--- src/rtl/piso_serializer.sv ---
`default_nettype none
// ============================================================================
//  Module   : piso_serializer
//  Purpose  : Parallel-in, serial-out transmitter. Accepts a WIDTH-bit word
//             over a valid/ready handshake and shifts it out one bit per
//             enabled clock. A framing strobe marks the final bit of each word.
//             Back-to-back words are sent with no idle bit between them.
//  Ports    : clk        - system clock, rising edge
//             clr        - asynchronous active-high reset
//             din        - parallel word to transmit
//             din_valid  - din holds a word to send
//             din_ready  - word can be accepted this cycle (combinational)
//             en         - shift enable; 0 freezes an in-progress word
//             sout       - serial data bit (registered)
//             sout_valid - sout carries a valid bit (registered)
//             sout_last  - sout is the final bit of the word (registered)
//             busy       - a word is in progress
//  Revision : 1.0 - initial release
// ============================================================================
module piso_serializer #(
  parameter int WIDTH     = 4,
  parameter bit MSB_FIRST = 1'b1
) (
  input  logic             clk,
  input  logic             clr,
  input  logic [WIDTH-1:0] din,
  input  logic             din_valid,
  output logic             din_ready,
  input  logic             en,
  output logic             sout,
  output logic             sout_valid,
  output logic             sout_last,
  output logic             busy
);

  localparam int CW = $clog2(WIDTH);

  localparam logic [0:0]    c_st_idle  = 1'b0;
  localparam logic [0:0]    c_st_shift = 1'b1;
  localparam logic [CW-1:0] c_cnt_max  = CW'(WIDTH - 1);
  localparam logic [CW-1:0] c_cnt_one  = CW'(1);

  logic [0:0]       state_q, state_d;
  logic [CW-1:0]    cnt_q, cnt_d;
  logic [WIDTH-1:0] sreg_q, sreg_d;
  logic             valid_q, valid_d;
  logic             last_q, last_d;

  logic             w_accept;
  logic             w_sout;
  logic [WIDTH-1:0] w_shifted;

  // The bit on sout is always the leading end of the shift register, so the
  // register itself is the output flop; clearing it parks sout at 0 when idle.
  if (MSB_FIRST) begin : g_msb_first
    assign w_sout    = sreg_q[WIDTH-1];
    assign w_shifted = {sreg_q[WIDTH-2:0], 1'b0};
  end else begin : g_lsb_first
    assign w_sout    = sreg_q[0];
    assign w_shifted = {1'b0, sreg_q[WIDTH-1:1]};
  end

  // Ready in IDLE, or on the last bit of a word when that bit is about to
  // retire; the latter gives the zero-gap back-to-back handoff.
  assign din_ready = (state_q == c_st_idle) ||
                     ((state_q == c_st_shift) && (cnt_q == '0) && en);
  assign w_accept  = din_valid && din_ready;

  always_comb begin
    state_d = state_q;
    cnt_d   = cnt_q;
    sreg_d  = sreg_q;
    valid_d = valid_q;
    last_d  = last_q;

    case (state_q)
      c_st_idle: begin
        if (w_accept) begin
          state_d = c_st_shift;
          cnt_d   = c_cnt_max;
          sreg_d  = din;
          valid_d = 1'b1;
          last_d  = 1'b0;
        end else begin
          sreg_d  = '0;
          valid_d = 1'b0;
          last_d  = 1'b0;
        end
      end

      c_st_shift: begin
        // en=0 falls through with every register holding its value.
        if (en) begin
          if (cnt_q != '0) begin
            sreg_d = w_shifted;
            cnt_d  = cnt_q - c_cnt_one;
            last_d = (cnt_q == c_cnt_one);
          end else if (w_accept) begin
            cnt_d   = c_cnt_max;
            sreg_d  = din;
            valid_d = 1'b1;
            last_d  = 1'b0;
          end else begin
            state_d = c_st_idle;
            sreg_d  = '0;
            valid_d = 1'b0;
            last_d  = 1'b0;
          end
        end
      end

      default: begin
        state_d = c_st_idle;
        cnt_d   = '0;
        sreg_d  = '0;
        valid_d = 1'b0;
        last_d  = 1'b0;
      end
    endcase
  end

  always_ff @(posedge clk or posedge clr) begin
    if (clr) begin
      state_q <= c_st_idle;
      cnt_q   <= '0;
      sreg_q  <= '0;
      valid_q <= 1'b0;
      last_q  <= 1'b0;
    end else begin
      state_q <= state_d;
      cnt_q   <= cnt_d;
      sreg_q  <= sreg_d;
      valid_q <= valid_d;
      last_q  <= last_d;
    end
  end

  assign sout       = w_sout;
  assign sout_valid = valid_q;
  assign sout_last  = last_q;
  assign busy       = (state_q == c_st_shift);

endmodule
`default_nettype wire
--- config.mk ---
export PLATFORM = ihp-sg13g2
export DESIGN_NAME = piso_serializer
export DESIGN_NICKNAME = d
export VERILOG_FILES = /design/src/rtl/piso_serializer.sv
export SDC_FILE = /design/constraint.sdc
export NUM_CORES = 1
export LEC_CHECK = 0
export BUFFER_PORTS_ARGS = -buffer_cell sg13g2_buf_2
export CAP_MARGIN = 10
export CORE_AREA = 20 20 83 86
export CTS_CLUSTER_DIAMETER = 30
export DETAILED_ROUTE_END_ITERATION = 6
export DIE_AREA = 0 0 103 106
export SLEW_MARGIN = 20
export SYNTH_ARGS = -nofsm -noshare
export SYNTH_HDL_FRONTEND = slang
export SYNTH_SLANG_ARGS = --single-unit
--- constraint.sdc ---
create_clock -name clk -period 1.06 [get_ports clk]
set_input_delay 0 -clock clk [delete_from_list [all_inputs] [get_ports clk]]
set_output_delay 0 -clock clk [all_outputs]
set_load 0.05 [all_outputs]
==> results of run 1 <==
layer usage:
| layer | GRT usage (%) | vias up | part of all wire [%] |
|---|---|---|---|
| Metal1 | - | 190 | - |
| Metal4 | 0 | 0 | 0 |
| Metal5 | 0 | - | 0 |
| Metal3 | 3.95 | 0 | 54 |
| Metal2 | 4.18 | 143 | 46 |
kinds of logic (layout without fill, tap and decap cells):
logic type / after synthesis / count (layout) / synth area share [%]
AO/OA/AOI/OAI: 12 / 12 / 15.7
XOR/XNOR: 1 / 1 / 1.96
buffers and inverters: 9 / 28 / 6.62
flip-flops: 9 / 9 / 59.6
AND/OR/NAND/NOR: 14 / 14 / 16.2
cells in the mapped netlist:
| library cell | number |
|---|---|
| dfrbpq_1 | 9 |
| nand2b_2 | 1 |
| a22oi_1 | 4 |
| nand3b_1 | 1 |
| a21oi_1 | 2 |
| nand2_1 | 4 |
| nand2_2 | 1 |
| inv_1 | 9 |
| o21ai_1 | 6 |
| xnor2_1 | 1 |
| nor2_1 | 6 |
| nor3_1 | 1 |
final timing paths:
kind                       slack [ps]          to
max in group asynchronous         720   sreg_q[3]
min in group asynchronous          50  sout_valid
max                               140   din_ready
min                                 9   sreg_q[0]
max reg2reg                       230   sreg_q[0]
min reg2reg                       290   sreg_q[0]
worst max-delay path, cell delays in order, from the launching register on:
cell and delay, ps:
dfrbpq_2 210, nand2b_2 120, o21ai_1 150, buf_1 120, buf_2 150
final cells by class:
class,count,area (µm²)
timing repair buffer,15,140
clock buffer,3,27.2
sequential,9,443
fill,283,2860
clock inverter,1,5.44
inverter,9,49.0
multi-input combinational,27,250
flip-flops by register name, indices dropped and copies added (netlist names):
name        count
sout_valid      1
sreg_q          4
busy            1
sout_last       1
cnt_q           2
power by group through the flow:
stage,clock network [µW],registers (µW),logic (µW)
final,134,715,370
after detailed placement,0,725,372
after CTS,138,717,372
after global routing,155,730,404
after global placement,0,719,367
after floorplan,0,806,172
per-stage QoR:
stage / utilization, % / setup slack (ps) / std cells / power, µW
2_1_floorplan: - / -152 / 45 / 978
3_3_place_gp: 22.9 / 276 / 59 / 1090
3_5_place_dp: 22.9 / 253 / 59 / 1100
4_1_cts: 23.8 / 136 / 63 / 1230
5_1_grt: 24.2 / 71.5 / 64 / 1290
6_report: 24.2 / 144 / 64 / 1220
what timing repair did:
action                    in CTS  in global routing
setup buffers                  0                  0
hold buffers                   0                  1
hold endpoints to repair       0                  1
==> metrics.sh, run 1 <==
YOSYSUNIQUECELLTYPES=12
TIMING.HOLD.WORST_PATH_DEPTH=3
DPL_CELL_AREA_UM2=865
ROUTED_VIAS=333
POST-DP-HPWL_UM=1130
CTS_MAX_PATH_BUFFERS=2
GRT_MAX_DEGREE=9
WORST_HOLD_CHECK_PATH_TYPE='input pin to flop'
TIMING_WORST_SETUP_PATH_TYPE='flop to primary output'
CORE.ROWCOUNT=16
NUM_TAP_CELLS=0
DOMINANT_CELL_TYPE_BY_AREA_AFTER_SYNTHESIS='dfrbpq_1'
NUMBER_OF_H_TREE_LEVELS=1
POWERDENSITY_mW_PER_MM2=1330
PWR-SHARE-COMB_PCT=30.4
TIMING.CRITICAL_PATH.TO_TYPE='primary output'
METAL3_WIRELENGTH_UM=739
LAYOUT_NET_COUNT=73
SYNTHTOLAYOUTAREAGROWTH_PCT=23.5
REGTOREGSTARTPOINT='cnt_q[0]'
MAXCLOCKFREQUENCY_MHz=1090
SETUP_VIOL=0
CLKSINKCOUNT=9
FLOORPLAN.DIE.WIDTH_UM=103
ANTENNA_LEFT=0
HP-START='din[0]'
FINAL-MAX-SLEW-VIOLATION-COUNT=0
SEQUENTIALPOWERSHARE_PCT=58.7
FIN_WORST_SKEW_PS=3.43
CTS-BUFFERS-INSERTED=3
RSZ0062_AT_GRT='no'
SLEW_HEADROOM_PCT=91.0
TRACK_USAGE_PCT=2.03
SYNTH.YOSYS.SEQ_AREA_SHARE_PCT=59.6
SYNTH_AREA_UM2=740
DIE_Y_UM=106
DR.PASS1.ITERS=2
FINAL.PERIOD_UTILIZATION_PCT=86.4
GP_CONGESTION=0.518
WORST_VDD_RAIL_IR_DROP_mV=5.00
LAYOUT_COMMONEST_CELL='buf_2'
ROUTEDWLPERCELL_UM=21.4
POST-ROUTE-CELL-AREA_UM2=914
CRIT_ARRIVAL_PS=920
FIRST_GLOBAL_VIAS=382
FINALCRITICALPERIOD_PS=916
INITIAL_UTILIZATION_PCT=19.6
SYNTH_TOP_CELL_AREA_SHARE_PCT=59.6
FINAL_LAYOUT_SIZE_SUFFIX_GT1_SHARE_PCT=28.1
INSERTION_DELAY_OF_THE_LATER_CLOCKED_PIN_IN_THE_WORST_SKEW_PAIR_PS=160
ANTENNA_DIODE_INSTANCE_COUNT=0
DRT_FIRST_ITER_VIOLATIONS=41
CLOCKPOWERSHARE_PCT=11.0
NUMBER_OF_BUFFERS_INSERTED_BY_PORT_BUFFERING=12
DRC_ERRORS=0
SWSHARE_PCT=30.9
DR_WL_METAL4_UM=0
POWER.STATIC_LEAKAGE_uW=0.179
SYNTH-WARNING-COUNT=1
WORST_R2R_PATH_DEPTH=4
CORE_AREA_MM2=0.00377
WORSTSETUPSTARTPOINT='cnt_q[0]'
SYNTH_CELLS=45
FLOORPLAN.DIE_AREA_MM2=0.0109
TIMING.HOLD.WS_PS=9.11
TRITONCTS_CLOCK_TREE='done'
TIMING.FINAL.HOLD_VIOLATIONS=0
DESIGN.PORTCOUNT=13
CRITICAL_PATH_PEAK_FANOUT=5
SYNTH_SEQ_CELLS=9
OVERFLOW=0
NETLIST_TOP_CELLS_AREA='dfrbpq_1, o21ai_1, inv_1, nor2_1, a22oi_1'
ROUTE.LAYER.METAL2.WL_UM=631
LAYOUT.CELLS.MOST_COMMON_LIST='buf_2, inv_1, dfrbpq_1'
TNS_PS=0
DRV_FANOUT=0
ANTENNA_FOUND_INITIAL=0
CTS.REPAIR.RESIZED=0
GLOBAL_ROUTE_WIRE_LENGTH_BEFORE_REPAIR_UM=2280
POWER.INTERNAL_uW=842
WORST_EP_REQUIRED_TIME_PS=1060
POSTSYNTHNETCOUNT=53
CLK_ROOT_BUFFER_CELL='buf_2'
RUN_STATUS='completed'
DRT-VIAS-PER-INSTANCE=5.20
ROUTED_WIRELENGTH_UM=1370
TIMING.MAX_CAP.VIOLATIONS=0
CLK_TRANSITION_REPORTED_PATHS_PS=60
SYNTH.AVG_CELL_AREA_UM2=16.5
POWER.NET_SWITCHING_uW=377
WORST_PIN_SLEW_PS=226
WORST_SETUP_PATH_START_KIND='flop'
(Power assumes the default switching activity.)
==> run 2, diff against run 1 <==
--- a/config.mk
+++ b/config.mk
@@ -5,6 +5,7 @@
 export SDC_FILE = /design/constraint.sdc
 export NUM_CORES = 1
 export LEC_CHECK = 0
+export ABC_AREA = 1
 export BUFFER_PORTS_ARGS = -buffer_cell sg13g2_buf_2
 export CAP_MARGIN = 10
 export CORE_AREA = 20 20 83 86
==> metrics.sh, run 2 <==
ROUTED_WIRELENGTH_UM=1380  # +0.51%
WORST_PATH_MAX_DELAY_CELL='dfrbpq_1'
MULTIINPUTGATEAREA_UM2=256  # +2.2%
ANTENNA_LEFT=0  # unchanged
WHS_ENDPOINT='sreg_q[0]'
SYNTH-COMPOUND-AREA-SHARE_PCT=13.9  # -1.7 points
LAYOUT_NET_COUNT=71  # -2.7%
LAYOUT.AREA.SEQ_UM2=441  # -0.41%
REGMOSTFLOPS='sreg_q'
FINAL_LAYOUT_SIZE_SUFFIX_GT1_SHARE_PCT=33.9  # +5.7 points
WORST_VDD_RAIL_IR_DROP_mV=3.22  # -35%
POST-ROUTE-CELL-AREA_UM2=891  # -2.6%
CTS-BUFFERS-INSERTED=3  # unchanged
CTS.REPAIR.RESIZED=0  # unchanged
CRITICAL_PATH.MOST_COMMON_CELL='nand2_2'
LAYOUT_COMMONEST_CELL='buf_2'
WORST_PIN_SLEW_PS=142  # -83.3 ps
YS.FLOP_TYPE='dfrbpq_1'
NUMBER_OF_BUFFERS_INSERTED_BY_PORT_BUFFERING=12  # unchanged
DR.PASS1.ITERS=3  # +1
SYNTH_SEQ_CELLS=9  # unchanged
CRIT_ARRIVAL_PS=870  # -50 ps
LAYOUT.CELLS.MOST_COMMON_LIST='buf_2, dfrbpq_1, inv_1'
FIN_WORST_SKEW_PS=4.93  # +1.50 ps
TIMING.FINAL.HOLD_VIOLATIONS=0  # unchanged
SYNTH.AVG_CELL_AREA_UM2=16.5  # +0.25%
SYNTH-WARNING-COUNT=1  # unchanged
CORE_AREA_MM2=0.00377  # unchanged
INITIAL_UTILIZATION_PCT=19.7  # +0.048 points
WORSTPATHCELLLIST='nand2_2, nand2_2, nor2b_2, nand2_2, o21ai_1'
DRT_FIRST_ITER_VIOLATIONS=25  # -39%
DOMINANT_CELL_TYPE_BY_AREA_AFTER_SYNTHESIS='dfrbpq_1'
CLKSINKCOUNT=9  # unchanged
WORST_R2R_PATH_DEPTH=5  # +1
CTS_MAX_PATH_BUFFERS=2  # unchanged
NUM_TAP_CELLS=0  # unchanged
GP_CONGESTION=0.498  # -3.8%
DRV_FANOUT=0  # unchanged
FIRST_GLOBAL_VIAS=366  # -4.2%
REGTOREGSTARTPOINT='busy'
SYNTH_COMMONEST_CELLS='dfrbpq_1, inv_1, o21ai_1'
ANTENNA_FOUND_INITIAL=0  # unchanged
CLK_TRANSITION_REPORTED_PATHS_PS=60  # about the same
NETLIST_TOP_CELLS_AREA='dfrbpq_1, o21ai_1, nand2_2, inv_1, a21oi_1'
POST-SYNTH-TOP-COUNT-CELL='dfrbpq_1'
SYNTH.YOSYS.SEQ_AREA_SHARE_PCT=59.4  # -0.15 points
HP-START='din[0]'
WORST_SETUP_PATH_START_KIND='flop'
TIMING.CRITICAL_PATH.TO_TYPE='flop'
DPL_CELL_AREA_UM2=858  # -0.84%
CTS_HOLD_BUFFERS=0  # unchanged
FILLER_CELL_COUNT=277  # -2.1%
SYNTHTOLAYOUTAREAGROWTH_PCT=20.0
GRT_MAX_DEGREE=7  # -2
DR_WL_METAL4_UM=9  # +9 µm
GLOBAL_ROUTE_WIRE_LENGTH_BEFORE_REPAIR_UM=2250  # -1.6%
SYNTH_AREA_UM2=742  # +0.25%
NUMBER_OF_H_TREE_LEVELS=1  # unchanged
CRITICAL_PATH_PEAK_FANOUT=6  # +1
RSZ0062_AT_GRT='no'
SYNTH_CELLS=45  # unchanged
TRITONCTS_CLOCK_TREE='done'
YOSYSUNIQUECELLTYPES=13  # +1
MAXCLOCKFREQUENCY_MHz=1190  # +9.0%
REG.LARGEST.LIST='sreg_q: 4 flops, cnt_q: 2 flops'
ROUTEDWLPERCELL_UM=22.2  # +3.8%
SLEW_HEADROOM_PCT=94.3  # +3.3 points
POSTSYNTHNETCOUNT=53  # unchanged
WORSTREG2REGEND='sreg_q[3]'
WORST_EP_REQUIRED_TIME_PS=1090  # +30 ps
FLOORPLAN.DIE_AREA_MM2=0.0109  # unchanged
DRC_ERRORS=0  # unchanged
POWERDENSITY_mW_PER_MM2=1340  # +0.79%
TIMING.HOLD.WORST_PATH_DEPTH=3  # unchanged
TNS_PS=0  # unchanged
SYNTH.AREA.MUX_SHARE_PCT=0  # unchanged
FINAL-MAX-SLEW-VIOLATION-COUNT=0  # unchanged
FINALCRITICALPERIOD_PS=840  # -76.0 ps
OVERFLOW=0  # unchanged
SYNTH_TOP_CELL_AREA_SHARE_PCT=59.4  # -0.15 points
ROUTE.LAYER.METAL2.WL_UM=688  # +9.0%
TIMING.MAX_CAP.VIOLATIONS=0  # unchanged
DESIGN.PORTCOUNT=13  # unchanged
RUN_STATUS='completed'
TIMING_WORST_SETUP_PATH_TYPE='flop to flop'
FLOORPLAN.DIE.WIDTH_UM=103  # unchanged
MAIN_COMBINATIONAL_CELL_FAMILY_BY_AREA_AFTER_SYNTHESIS='simple AND/OR/NAND/NOR gates'
REG2REG_SETUP_SLACK_PS=220  # about the same
POWER.STATIC_LEAKAGE_uW=0.181  # +1.4%
ANTENNA_DIODE_INSTANCE_COUNT=0  # unchanged
CORE.ROWCOUNT=16  # unchanged
ROUTED_VIAS=340  # +2.1%
CRITICAL-PATH-MAX-STAGE-DELAY_PS=230  # +20 ps
METAL3_WIRELENGTH_UM=680  # -8.0%
FINAL.PERIOD_UTILIZATION_PCT=79.2  # -7.2 points
POSTCTSSETUPREPAIRBUFS=0  # unchanged
SYNTH-SIMPLE-AREA-SHARE_PCT=20.5  # +4.4 points
LARGEST_REG_FLOPS=4  # unchanged
DRT-VIAS-PER-INSTANCE=5.48  # +5.4%
TRACK_USAGE_PCT=2.08  # +0.048 points
POST-DP-HPWL_UM=1130  # -0.38%
INSERTION_DELAY_OF_THE_LATER_CLOCKED_PIN_IN_THE_WORST_SKEW_PAIR_PS=160  # about the same
WORST_HOLD_CHECK_PATH_TYPE='input pin to flop'
SETUP_VIOL=0  # unchanged
CLK_ROOT_BUFFER_CELL='buf_2'
XOR_XNOR_SHARE_OF_THE_SYNTHESIZED_AREA_PCT=0  # -2.0 points
DIE_Y_UM=106  # unchanged
==> run 2: cell count changes after synthesis, sizes merged <==
cell | previous run | this run
nand3b | 1 | 0
nor2b | 0 | 2
nand3 | 0 | 3
xnor2 | 1 | 0
nand2 | 5 | 8
a21oi | 2 | 4
nor3 | 1 | 0
nor2 | 6 | 3
o21ai | 6 | 5
a22oi | 4 | 2
inv | 9 | 8
==> run 2: cell families (layout without fill, tap and decap cells) <==
logic type / Yosys count / in the layout
and+or+nand+nor: 17 / 17
DFF: 9 / 9
AOI/OAI and AO/OA: 11 / 11
buffers and inverters: 8 / 25
==> run 2: area by class of cell <==
cell class	count	share of cell area [%]
sequential	9	49.5
multi-input combinational	28	28.7
timing repair buffer	13	13.0
inverter	8	5.09
clock buffer	3	3.05
clock inverter	1	0.611
==> run 2: critical path: cells and delay by family (launching register included) <==
family,cells,cell delay (ps)
compound gates,1,100
simple gates,4,380
flops,1,230
==> run 2: worst max-delay path by stage <==
stage | startpoint | to | slack [ps]
3_5_place_dp | busy | sreg_q[0] | 230
3_3_place_gp | busy | sreg_q[3] | 290
6_report | busy | sreg_q[3] | 220
4_1_cts | busy | din_ready | 210
2_1_floorplan | busy | sreg_q[0] | 3
5_1_grt | busy | sreg_q[3] | 120
==> run 2: where the power goes <==
group | switching, µW | internal, µW | total (µW)
Combinational | 253 | 121 | 374
Sequential | 53.2 | 638 | 691
Clock | 72.5 | 59.0 | 132
==> run 2: metrics by stage <==
stage | power, µW | hold slack, ps | worst slack, ps | util (%) | cells
2_1_floorplan | 967 | 96.8 | 2.89 | - | 45
5_1_grt | 1270 | 15.4 | 115 | 23.6 | 62
3_5_place_dp | 1080 | 182 | 231 | 22.7 | 58
4_1_cts | 1210 | 16.5 | 210 | 23.6 | 62
3_3_place_gp | 1080 | 190 | 285 | 22.7 | 58
6_report | 1200 | 18.7 | 220 | 23.6 | 62
==> run 2: layer usage <==
layer   share of wire (%)  GRT usage [%]
Metal2                 50           4.87
Metal3                 49           3.62
Metal4               0.65              0
Metal5                  0              0
==> run 3, diff against run 2 <==
==> constraint.sdc (replaced) <==
create_clock -name clk -period 0.8 [get_ports clk]
set_input_delay 0 -clock clk [delete_from_list [all_inputs] [get_ports clk]]
set_output_delay 0 -clock clk [all_outputs]
set_load 0.05 [all_outputs]
==> metrics.sh, run 3 (same netlist as run 2, synthesis figures left out) <==
DESIGN.PORTCOUNT=13  # unchanged
SLEW_HEADROOM_PCT=94.7  # +0.35 points
FLOORPLAN.DIE_AREA_MM2=0.0109  # unchanged
TOP_SIGNAL_LAYER_USED='Metal3'
NUMBER_OF_BUFFERS_INSERTED_BY_PORT_BUFFERING=12  # unchanged
REGMOSTFLOPS='sreg_q'
LAYOUT_NET_COUNT=76  # +7.0%
CORE.ROWCOUNT=16  # unchanged
CPLARGESTDELAYFAMILY='flip-flops'
REG2REG_SETUP_SLACK_PS=50  # -170 ps
REG.LARGEST.LIST='sreg_q: 4 flops, cnt_q: 2 flops'
NUM_TAP_CELLS=0  # unchanged
DRV_FANOUT=0  # unchanged
TIMING.CRITICAL_PATH.TO_TYPE='primary output'
DR_WL_METAL4_UM=0  # -100%
SEQUENTIALPOWERSHARE_PCT=56.1  # -1.7 points
INITIAL_UTILIZATION_PCT=19.7  # unchanged
WORST_VDD_RAIL_IR_DROP_mV=13.3  # +310%
ROUTED_VIAS=344  # +1.2%
OVERFLOW=0  # unchanged
POST-DP-HPWL_UM=1150  # +2.4%
TRITONCTS_CLOCK_TREE='done'
RUN_STATUS='completed'
GLOBAL_ROUTE_WIRE_LENGTH_BEFORE_REPAIR_UM=2260  # +0.62%
TRACK_USAGE_PCT=2.03  # -0.048 points
POWER.STATIC_LEAKAGE_uW=0.181  # -0.23%
RSZ0062_AT_GRT='yes'
WORST_EP_REQUIRED_TIME_PS=800  # -290 ps
CRIT_ARRIVAL_PS=750  # -120 ps
GRT_MAX_DEGREE=7  # unchanged
WORST_HOLD_CHECK_PATH_TYPE='input pin to flop'
DRT-VIAS-PER-INSTANCE=5.13  # -6.4%
LAYOUT.CELLS.MOST_COMMON_LIST='buf_2, inv_1, dfrbpq_1'
DIE_Y_UM=106  # unchanged
LAYOUT_SETUP_WS_PS=46.8  # -173 ps
FIRST_GLOBAL_VIAS=364  # -0.55%
FIN_WORST_SKEW_PS=6.04  # +1.10 ps
DR.PASS1.ITERS=4  # +1
INSERTION_DELAY_OF_THE_LATER_CLOCKED_PIN_IN_THE_WORST_SKEW_PAIR_PS=160  # about the same
PWR-SHARE-COMB_PCT=33.4  # +2.2 points
POWER.NET_SWITCHING_uW=513  # +36%
MAXCLOCKFREQUENCY_MHz=1330
FINAL-MAX-SLEW-VIOLATION-COUNT=0  # unchanged
TIMING.MAX_CAP.VIOLATIONS=0  # unchanged
GP_CONGESTION=0.507  # +1.8%
CLKSINKCOUNT=9  # unchanged
CORE_AREA_MM2=0.00377  # unchanged
WORST_PATH_MAX_DELAY_CELL='dfrbpq_2'
SWSHARE_PCT=31.3  # -0.30 points
TNS_PS=0  # unchanged
DRT_FIRST_ITER_VIOLATIONS=20  # -20%
FINALCRITICALPERIOD_PS=753
CTS_MAX_PATH_BUFFERS=2  # unchanged
ROUTED_WIRELENGTH_UM=1370  # -0.51%
TIMING_WORST_SETUP_PATH_TYPE='flop to primary output'
METAL3_WIRELENGTH_UM=730  # +7.4%
CRITICAL_PATH_PEAK_FANOUT=5  # -1
WORSTPATHCELLLIST='nand2_2, nor2b_2, buf_2'
ANTENNA_FOUND_INITIAL=0  # unchanged
CLK_TRANSITION_REPORTED_PATHS_PS=60  # about the same
WORST_PIN_SLEW_PS=134  # -8.66 ps
CTS_HOLD_BUFFERS=0  # unchanged
ROUTE.LAYER.METAL2.WL_UM=640  # -7.0%
ROUTEDWLPERCELL_UM=20.4  # -7.9%
POWER.INTERNAL_uW=1120  # +38%
DPL_CELL_AREA_UM2=880  # +2.5%
NUMBER_OF_H_TREE_LEVELS=1  # unchanged
CRITICAL-PATH-MAX-STAGE-DELAY_PS=210  # -20 ps
ANTENNA_LEFT=0  # unchanged
POWERDENSITY_mW_PER_MM2=1750  # +30%
FILLER_CELL_COUNT=270  # -2.5%
CP_NUM_BUF_INV=1  # +1
FINAL_LAYOUT_SIZE_SUFFIX_GT1_SHARE_PCT=37.3  # +3.4 points
FINAL_CORE_UTIL_PCT=24.8  # +1.2 points
CLK_ROOT_BUFFER_CELL='buf_2'
SYNTHTOLAYOUTAREAGROWTH_PCT=26.2
ANTENNA_DIODE_INSTANCE_COUNT=0  # unchanged
PLACE_WORST_SETUP_SLACK_PS=28.8  # -202 ps
FLOORPLAN.DIE.WIDTH_UM=103  # unchanged
CLOCKPOWERSHARE_PCT=10.5  # -0.5 points
FINAL.PERIOD_UTILIZATION_PCT=94.2
LARGEST_REG_FLOPS=4  # unchanged
TOTAL_POWER_uW=1640  # +37%
CTS-BUFFERS-INSERTED=3  # unchanged
POST-ROUTE-CELL-AREA_UM2=936  # +5.1%
LAYOUT_COMMONEST_CELL='buf_2'
DRC_ERRORS=0  # unchanged
TIMING.FINAL.HOLD_VIOLATIONS=0  # unchanged
WORST_SETUP_PATH_START_KIND='flop'
SETUP_VIOL=0  # unchanged
## run 3: cell types whose count changed in the layout (fill, tap and decap cells not counted)
| cell | change |
|---|---|
| nand2_1 | -1 |
| buf_1 | +4 |
| dfrbpq_2 | +2 |
| dfrbpq_1 | -2 |
| buf_2 | +1 |
| nand2_2 | +1 |
## run 3: repair_timing
action,CTS,global route
endpoints found under the setup margin,0,7
setup buffers,0,3
resized for setup,0,1
## run 3: worst reg2reg max path, delay by kind of cell, from the launching register on
kind / cells / stage delay, ps
DFF: 1 / 210
and+or+nand+nor: 3 / 310
AOI/OAI and AO/OA: 1 / 90
## run 3: final timing paths
check,cells past startpoint,start,end
worst max-delay path,3,busy,din_ready
worst min-delay path,3,din[0],sreg_q[0]
worst max register to register,4,busy,sreg_q[3]
worst min register to register,2,sout_last,sout_last
max in group asynchronous,3,clr,sout_last
min in group asynchronous,2,clr,sreg_q[1]
## run 3: area by class of cell
type	instances	area, µm²	share of cell area, %
flip-flops and latches	9	445	47.5
clock inverters	1	5.44	0.581
multi-input cells	28	259	27.7
clock buffers	3	27.2	2.91
repair buffers	18	154	16.5
inverters	8	45.4	4.84
## run 3: through the flow
stage	std cells	hold slack [ps]
finish	67	18.8
global route	67	24.2
CTS	64	18.0
detailed placement	60	190
global placement	60	190
floorplan	45	96.8
## run 3: metal layers
metal   global-route usage (%)  vias to the layer above
Metal2                    4.18                      147
Metal5                       0                        -
Metal1                       -                      197
Metal3                    3.95                        0
Metal4                       0                        0
## run 3: power by group through the flow
| stage | registers (µW) | logic [µW] | clock network, µW |
|---|---|---|---|
| detailed placement | 927 | 537 | 0 |
| floorplan | 1050 | 246 | 0 |
| global placement | 926 | 531 | 0 |
| finish | 918 | 547 | 172 |
| global route | 932 | 604 | 194 |
| CTS | 918 | 536 | 179 |
